--- src/rtl/pcm_player_if.sv ---
// pcm_player_if: sample ROM read bus between the player and the ROM
interface pcm_player_if #(
  parameter int ADDR_W = 16,
  parameter int DATA_W = 8
);
  logic [ADDR_W-1:0] rom_addr;
  logic              rom_rd;
  logic [DATA_W-1:0] rom_data;
  modport master (output rom_addr, rom_rd, input rom_data);
  modport slave  (input rom_addr, rom_rd, output rom_data);
endinterface

--- src/rtl/pcm_player.sv ---
// pcm_player: windowed PCM sample player with volume scaling and PWM output
module pcm_player #(
  parameter int ADDR_W     = 16,
  parameter int DATA_W     = 8,
  parameter int SAMPLE_DIV = 1024,
  parameter int ROM_LAT    = 1
) (
  input  logic              clk,
  input  logic              rst_n,
  input  logic              i_en,
  input  logic              i_start,
  input  logic              i_stop,
  input  logic              i_loop,
  input  logic [ADDR_W-1:0] i_start_addr,
  input  logic [ADDR_W-1:0] i_end_addr,
  input  logic [3:0]        i_volume,
  pcm_player_if.master      rom,
  output logic              o_busy,
  output logic              o_done,
  output logic              o_pwm
);
  localparam int TW = $clog2(SAMPLE_DIV);
  localparam int PW = DATA_W + 5;
  localparam logic [DATA_W-1:0] MID = {1'b1, {(DATA_W-1){1'b0}}};
  typedef enum logic {IDLE, PLAY} state_t;
  state_t            r_state;
  logic              r_busy, r_done, r_rd, r_last, r_fetched;
  logic [ADDR_W-1:0] r_rom_addr, r_addr, r_start, r_end;
  logic [DATA_W-1:0] r_nxt, r_level, r_pwm_cnt;
  logic [TW-1:0]     r_tick;
  logic              w_wrap;
  logic signed [PW-1:0] w_d, w_g, w_p, w_sh;
  logic [DATA_W-1:0] w_level;
  assign w_wrap  = r_tick == TW'(SAMPLE_DIV - 1);
  assign w_d     = $signed({5'b0, r_nxt} - {5'b0, MID});
  assign w_g     = $signed({{(DATA_W+1){1'b0}}, i_volume} + PW'(1));
  assign w_p     = w_d * w_g;
  assign w_sh    = w_p >>> 4;
  assign w_level = DATA_W'(w_sh) + MID;
  assign rom.rom_addr = r_rom_addr;
  assign rom.rom_rd   = r_rd;
  assign o_busy = r_busy;
  assign o_done = r_done;
  assign o_pwm  = r_busy & (r_pwm_cnt < r_level);
  always_ff @(posedge clk or negedge rst_n)
    if (!rst_n) r_pwm_cnt <= '0;
    else        r_pwm_cnt <= r_pwm_cnt + 1'b1;
  // rom_rd/rom_addr are loaded one cycle early so the strobe lands on tick 0
  always_ff @(posedge clk or negedge rst_n)
    if (!rst_n) begin
      r_state    <= IDLE;
      r_busy     <= 1'b0;
      r_done     <= 1'b0;
      r_rd       <= 1'b0;
      r_rom_addr <= '0;
      r_addr     <= '0;
      r_start    <= '0;
      r_end      <= '0;
      r_last     <= 1'b0;
      r_fetched  <= 1'b0;
      r_nxt      <= '0;
      r_level    <= MID;
      r_tick     <= '0;
    end else begin
      r_done <= 1'b0;
      r_rd   <= 1'b0;
      if (r_state == IDLE) begin
        if (i_start && i_en && !i_stop) begin
          r_state    <= PLAY;
          r_busy     <= 1'b1;
          r_tick     <= '0;
          r_rd       <= 1'b1;
          r_rom_addr <= i_start_addr;
          r_addr     <= i_start_addr;
          r_start    <= i_start_addr;
          r_end      <= i_end_addr;
          r_last     <= 1'b0;
          r_fetched  <= 1'b0;
          r_level    <= MID;
        end
      end else if (i_stop || !i_en) begin
        r_state   <= IDLE;
        r_busy    <= 1'b0;
        r_fetched <= 1'b0;
        r_level   <= MID;
      end else begin
        r_tick <= w_wrap ? '0 : r_tick + 1'b1;
        if (r_tick == '0 && !r_last) begin
          r_fetched <= 1'b1;
          if (r_addr != r_end) r_addr <= r_addr + 1'b1;
          else if (i_loop)     r_addr <= r_start;
          else                 r_last <= 1'b1;
        end
        if (r_fetched && r_tick == TW'(ROM_LAT)) r_nxt <= rom.rom_data;
        if (w_wrap) begin
          if (r_fetched) begin
            r_level    <= w_level;
            r_fetched  <= 1'b0;
            r_rd       <= !r_last;
            r_rom_addr <= r_addr;
          end else begin
            r_done  <= 1'b1;
            r_busy  <= 1'b0;
            r_level <= MID;
            r_state <= IDLE;
          end
        end
      end
    end
endmodule

--- src/flat_wrapper.sv ---
// flat-port wrapper written by rule: the top's interface ports become plain ports
module pcm_player_flat 
#(
  parameter int ADDR_W     = 16,
  parameter int DATA_W     = 8,
  parameter int SAMPLE_DIV = 1024,
  parameter int ROM_LAT    = 1
)
  (clk, rst_n, i_en, i_start, i_stop, i_loop, i_start_addr, i_end_addr, i_volume, o_busy, o_done, o_pwm, rom_rom_addr, rom_rom_rd, rom_rom_data);
  pcm_player_if #(.ADDR_W(ADDR_W), .DATA_W(DATA_W)) rom_i ();
  input  logic clk;
  input  logic rst_n;
  input  logic i_en;
  input  logic i_start;
  input  logic i_stop;
  input  logic i_loop;
  input  logic [ADDR_W-1:0] i_start_addr;
  input  logic [ADDR_W-1:0] i_end_addr;
  input  logic [3:0] i_volume;
  output logic o_busy;
  output logic o_done;
  output logic o_pwm;
  output wire logic [$bits(rom_i.rom_addr)-1:0] rom_rom_addr;
  output wire logic [$bits(rom_i.rom_rd)-1:0] rom_rom_rd;
  input wire logic [$bits(rom_i.rom_data)-1:0] rom_rom_data;
  assign rom_rom_addr = rom_i.rom_addr;
  assign rom_rom_rd = rom_i.rom_rd;
  assign rom_i.rom_data = rom_rom_data;
  pcm_player #(.ADDR_W(ADDR_W), .DATA_W(DATA_W), .SAMPLE_DIV(SAMPLE_DIV), .ROM_LAT(ROM_LAT)) u_core (.clk(clk), .rst_n(rst_n), .i_en(i_en), .i_start(i_start), .i_stop(i_stop), .i_loop(i_loop), .i_start_addr(i_start_addr), .i_end_addr(i_end_addr), .i_volume(i_volume), .rom(rom_i), .o_busy(o_busy), .o_done(o_done), .o_pwm(o_pwm));
endmodule
--- config.mk ---
export PLATFORM = asap7
export DESIGN_NAME = pcm_player_flat
export DESIGN_NICKNAME = d
export VERILOG_FILES = /design/src/rtl/pcm_player_if.sv /design/src/rtl/pcm_player.sv /design/src/flat_wrapper.sv
export SDC_FILE = /design/constraint.sdc
export NUM_CORES = 1
export LEC_CHECK = 0
export BUFFER_PORTS_ARGS = -buffer_cell BUFx2_ASAP7_75t_R
export CAP_MARGIN = 25
export CORE_MARGIN = 2
export CORE_UTILIZATION = 50
export CORNER = WC
export CTS_CLUSTER_SIZE = 40
export DETAILED_ROUTE_END_ITERATION = 6
export GPL_TIMING_DRIVEN = 1
export PLACE_DENSITY = 0.81
export RECOVER_POWER = 50
export REMOVE_ABC_BUFFERS = 1
export SYNTH_ARGS = -nofsm -noshare
export SYNTH_HDL_FRONTEND = slang
export SYNTH_SLANG_ARGS = --single-unit
--- constraint.sdc ---
# times in ps, capacitances in fF
create_clock -name clk -period 830 [get_ports clk]
set_input_delay 83 -clock clk [delete_from_list [all_inputs] [get_ports clk]]
set_output_delay 83 -clock clk [all_outputs]
set_load 2 [all_outputs]
Word level (Yosys, flattened, before mapping)
Index checks and enable logic that the tools add are counted.
{"block": "op_classes", "addsub": 6, "mul": 1, "n_lt_le_gt_ge": 1, "eq_ne": 12, "muxes": 48, "bitwise": 3, "reduce_logical": 18}
{"cell": "two-way mux 16 bit", "count": 10}
{"cell": "two-way mux 10 bit", "count": 4}
{"cell": "two-way mux 8 bit", "count": 5}
{"cell": "two-way mux 1 bit", "count": 29}
{"cell": "adder 16 x 1 -> 16 bit, second input constant", "count": 1}
{"cell": "!= test 16 bit", "count": 1}
{"cell": "multiplier 13 x 13 -> 12 bit", "count": 1}
{"cell": "!= test 2 bit, second input constant", "count": 6}
{"cell": "adder 10 x 1 -> 10 bit, second input constant", "count": 1}
{"cell": "== test 10 x 1 -> 1 bit, second input constant", "count": 1}
{"cell": "== test 10 bit, second input constant", "count": 1}
{"cell": "logical NOT 10 bit", "count": 1}
{"cell": "!= test 3 bit, second input constant", "count": 3}
{"cell": "subtractor 8 x 8 -> 9 bit, second input constant", "count": 1}
{"cell": "adder 8 x 1 -> 8 bit, second input constant", "count": 1}
{"cell": "adder 8 bit, second input constant", "count": 1}
{"cell": "< comparator 8 bit", "count": 1}
{"cell": "AND reduction 4 bit", "count": 2}
{"cell": "AND reduction 2 bit", "count": 3}
{"cell": "AND reduction 3 bit", "count": 2}
{"cell": "adder 4 x 1 -> 5 bit, second input constant", "count": 1}
{"cell": "AND reduction 5 bit", "count": 1}
{"cell": "logical AND 1 bit", "count": 4}
{"cell": "logical NOT 1 bit", "count": 3}
{"cell": "other kinds (4)", "count": 5}
{"block": "word_totals", "reg_bits": 104}

Longest topological paths before layout
{"block": "logic_depth", "ltp_word": 7, "mapped_depth": 18, "ltp_nobuf": 15}

Least setup slack after synthesis
Ideal clock, no wire load.
{"block": "synth_timing", "path_type": "input to register", "startpoint": "input i_volume[0]", "endpoint": "register u_core.r_level[1]", "arrival_ps": 911.5, "t_required_ps": 796.7, "path_slack_ps": -114.7, "cell_stages": 18, "path_buffers": 4, "path_cell_list": "BUFx2 -> BUFx2 -> AND2x2 -> NOR2x1 -> NOR2x1 -> FAx1 -> XOR2x2 -> FAx1 -> INVx1 -> AND5x1 -> OAI21x1 -> AO21x1 -> OA31x2 -> AND3x1 -> BUFx2 -> XNOR2x2 -> AO32x1 -> BUFx2"}
{"block": "synth_between", "elab_chain_cells": 7}
{"element": "from (decl)", "line": "flat_wrapper.sv:19", "rtl": "input logic [3:0] i_volume;"}
{"element": "adder 4 x 1 -> 5 bit", "line": "pcm_player.sv:36", "rtl": "assign w_g = $signed({{(DATA_W+1){1'b0}}, i_volume} + PW'(1));"}
{"element": "multiplier 13 x 13 -> 12 bit", "line": "pcm_player.sv:37", "rtl": "assign w_p = w_d * w_g;"}
{"element": "adder 8 bit", "line": "pcm_player.sv:39", "rtl": "assign w_level = DATA_W'(w_sh) + MID;"}
{"element": "two-way mux 8 bit", "line": "pcm_player.sv:96", "rtl": "if (r_fetched) begin"}
{"element": "two-way mux 8 bit", "line": "pcm_player.sv:95", "rtl": "if (w_wrap) begin"}
{"element": "two-way mux 8 bit", "line": "pcm_player.sv:81", "rtl": "end else if (i_stop || !i_en) begin"}
{"element": "two-way mux 8 bit", "line": "pcm_player.sv:67", "rtl": "if (r_state == IDLE) begin"}
{"element": "to (signal assigned)", "line": "pcm_player.sv:97", "rtl": "r_level <= w_level;"}
{"element": "to (decl)", "line": "pcm_player.sv:29", "rtl": "logic [DATA_W-1:0] r_nxt, r_level, r_pwm_cnt;"}
Every way passes these cells. The select of a mux whose other input is x is not followed.
A chain may end at the register's enable or synchronous reset.

Final worst setup path
{"block": "layout_timing", "startpoint": "register u_core.r_nxt[3]", "endpoint": "register u_core.r_level[1]"}
{"block": "layout_between", "elab_chain_cells": 7}
{"element": "from (decl)", "line": "pcm_player.sv:29"}
{"element": "from (signal assigned)", "line": "pcm_player.sv:94", "rtl": "if (r_fetched && r_tick == TW'(ROM_LAT)) r_nxt <= rom.rom_data;"}
{"element": "subtractor 8 x 8 -> 9 bit", "line": "pcm_player.sv:35", "rtl": "assign w_d = $signed({5'b0, r_nxt} - {5'b0, MID});"}
{"element": "multiplier 13 x 13 -> 12 bit", "line": "pcm_player.sv:37"}
{"element": "adder 8 bit", "line": "pcm_player.sv:39"}
{"element": "two-way mux 8 bit", "line": "pcm_player.sv:96"}
{"element": "two-way mux 8 bit", "line": "pcm_player.sv:95"}
{"element": "two-way mux 8 bit", "line": "pcm_player.sv:81"}
{"element": "two-way mux 8 bit", "line": "pcm_player.sv:67"}
Every way passes these cells. The select of a mux whose other input is x is not followed.

==> impl_metrics.ini <==
[final_layout]
multi_input_area_um2 = 55.80
final_util_pct = 58.82
instances_no_fill = 1032
diodes = 0
design_area_um2 = 116.8
final_nets = 985
fillerInstances = 995
drive_above_1_share_pct = 34.48
regArea_um2 = 39.42
syn2layout_area_growth_pct = 15.56

[die]
die_y_um = 18.22
core_area_um2 = 198.6
rows = 52
io_pins = 70
dieWidth_um = 18.22
dieArea_um2 = 331.9
initial_core_util_pct = 50.90

[global_route]
grt_max_degree = 61
grt_pass1_vias = 6673
gr-total-overflow = 0
grt_pass1_wl_um = 3257
grt.total_usage_pct = 7.482

[sta]
rsz0062_at_grt = no
hold_ws_ps = 6.901
finalCritPeriodShare_pct = 96.81
finalSetupViolations = 0
timing.fmax_mhz = 1244
maxSlewHeadroom_pct = -28.41
skew_ps = 8.491
setup-tns-final_ps = 0
report.final.slew_viol_count = 61
finalHoldViolCount = 0
worst_pin_slew_ps = 410.9
min_period_ps = 803.6

[power_and_ir_drop]
peakVddDrop_mv = 1.108
p_leak_nw = 1108
powerDensity_mw_per_mm2 = 2997

[clocking]
numCtsBuffers = 9
root_buffer = BUFx4
clkLatencyLatePin_ps = 102
cts_max_level = 3
cts_tree = done
clk_path_buf_depth = 2
cts.sinks = 104
clkTransAtPathRegs_ps = 44

[drt]
wl_m3_um = 1078
m4WireLength_um = 203
via_count = 7225
post_drt_wl_per_cell_um = 1.968
remaining_drc_errors = 0
drt_wl_total_um = 2031
drtAntennaViolNets = 0
wl_m2_um = 693
drt_first_pass_iters = 4
vias_per_cell = 7.001
drt_iter0_markers = 195

[yosys]
syn-mean-instance-area_um2 = 0.1406
synth.cell_area_um2 = 101.1
yosysUniqueCellTypes = 36
yosys_warnings = 1
synth_seq_cells = 104
async_flop_share_pct = 100.0
syn_inst = 719
synth_flop_cell = DFFASRHQNx1
yosysSeqAreaShare_pct = 39.00

[worst_hold_path]
whs_path_depth = 2
hold_start = i_end_addr[0]
worstHoldPathType = in2reg

[status]
violations = slew limit
status = finished, violations left

[placement]
hpwlAfterDp_um = 1539
gp_congestion = 0.5528
numPortBuffers = 69
dpl-instance-area_um2 = 114.2
place_inst = 1001

[flow_run]
maxCapViolCount = 0

[setup_path]
crit_fanout = 8
slowest_delay_ps = 125
rr_startpoint = u_core.r_nxt[3]$_DFFE_PN0P_
endpoint_kind = register
crit_slowest_cell = DFFASRHQNx1
r2r_cells = 15
crit_buf_inv = 3
worst-setup-path-type = reg2reg
cp_cell_sequence = INVx1, OA21x2, OR4x1, NAND2x1, OAI21x1, INVx1, FAx1, INVx1, AND5x1, OAI21x1, AO21x1, OA31x2, AND3x2, XNOR2x2, AO32x1
cp_data_required_time_ps = 903
startpoint = u_core.r_nxt[3]$_DFFE_PN0P_
worst_setup_path_start_kind = register
cp_num_cells = 15
critPathArrivalTime_ps = 877
critPathMostFrequentCell = INVx1
path_delay_family = simple AND/OR/NAND/NOR gates
path summary, 6_finish.rpt:
check / slack [ps] / to
max: 26 / u_core.r_level[1]$_DFFE_PN0P_
max in group asynchronous: 473 / u_core.r_nxt[1]$_DFFE_PN0P_
min in group asynchronous: 63 / u_core.r_start[13]$_DFFE_PN0P_
min: 7 / u_core.r_end[0]$_DFFE_PN0P_
min reg2reg: 83 / u_core.rom.rom_addr[8]$_DFFE_PN0P_
max reg2reg: 26 / u_core.r_level[1]$_DFFE_PN0P_
cells by family (layout without fill, tap and decap cells):
family | after synthesis | after routing | share of synthesized area [%]
adders and majority gates | 17 | 17 | 2.928
AOI/OAI and AO/OA | 232 | 232 | 25.61
other | 1 | 104 | 0.04327
xor gates and xnor gates | 49 | 49 | 7.773
and+or+nand+nor | 212 | 212 | 18.86
DFF | 104 | 104 | 39.00
buffers and inverters | 104 | 210 | 5.783
per-stage QoR:
step	power, mW	worst slack [ps]
global route	0.3636	1.197
floorplan	0.2620	-315.2
global placement	0.2934	-25.11
finish	0.3502	26.44
CTS	0.3497	0.6746
detailed placement	0.2957	-52.13
flip-flops by register name (all words and copies together) (netlist names):
name                 cells
u_core.o_busy            1
u_core.o_done            1
u_core.r_addr           16
u_core.r_end            16
u_core.r_fetched         1
u_core.r_last            1
u_core.r_level           8
u_core.r_nxt             8
u_core.r_pwm_cnt         8
u_core.r_start          16
u_core.r_state           1
u_core.r_tick           10
u_core.rom.rom_addr     16
u_core.rom.rom_rd        1
layout by cell type (no fill, tap or decap), types with 7 or more instances in the layout:
| cell type | instances |
|---|---|
| AND3x1 | 22 |
| OA21x2 | 25 |
| NAND2x1 | 40 |
| OR4x1 | 7 |
| OR2x2 | 16 |
| XOR2x2 | 12 |
| OAI21x1 | 22 |
| AND4x1 | 8 |
| MAJx2 | 7 |
| OA211x2 | 35 |
| OA22x2 | 8 |
| AO221x1 | 8 |
| XNOR2x2 | 37 |
| AOI21x1 | 33 |
| AND2x2 | 21 |
| NOR2x1 | 68 |
| FAx1 | 10 |
| OR3x1 | 20 |
| DFFASRHQNx1 | 104 |
| AO21x1 | 81 |
| TIEHIx1 | 104 |
| BUFx4 | 9 |
| INVx1 | 60 |
| BUFx2 | 130 |
routing by layer:
metal	vias up	GRT usage [%]	share of wire, %
M1	2763	-	-
M2	3990	16.10	34
M7	-	0	0
M4	43	2.367	10
M6	0	0	0
M5	0	2.033	2.8
M3	429	15.88	53
Yosys cell counts (20+ instances only):
| master | count | area [µm²] |
|---|---|---|
| AND2x2 | 21 | 1.837 |
| BUFx2 | 43 | 3.135 |
| AOI21x1 | 33 | 3.849 |
| AO21x1 | 81 | 7.086 |
| DFFASRHQNx1 | 104 | 39.42 |
| NAND2x1 | 40 | 3.499 |
| AND3x1 | 23 | 2.012 |
| OA21x2 | 25 | 2.552 |
| INVx1 | 60 | 2.624 |
| OR3x1 | 20 | 1.750 |
| OAI21x1 | 22 | 2.566 |
| XNOR2x2 | 37 | 5.934 |
| OA211x2 | 35 | 4.082 |
| NOR2x1 | 68 | 5.949 |
cell type report:
type | count | share of cell area [%]
inverter | 60 | 2.246
tap | 104 | 2.596
clock inverter | 5 | 0.3619
timing repair buffer | 136 | 8.611
clock buffer | 9 | 0.7862
multi-input combinational | 510 | 47.76
sequential | 104 | 33.75
tie | 104 | 3.894
repair_timing:
item / 4_1_cts / 5_1_grt
resized for setup: 0 / 1
endpoints found under the setup margin: 1 / 6
hold buffers: 0 / 15
setup buffers: 0 / 2
gates cloned: 0 / 0
endpoints found under the hold margin: 0 / 15
pin swaps: 1 / 2
where the power goes:
part / internal (mW) / leakage [nW] / switching [mW]
clock network: 0.0178 / 21.6 / 0.0382
registers: 0.120 / 250 / 0.0235
logic: 0.0818 / 836 / 0.0676
Note: power is estimated with default switching activity, not from simulation.
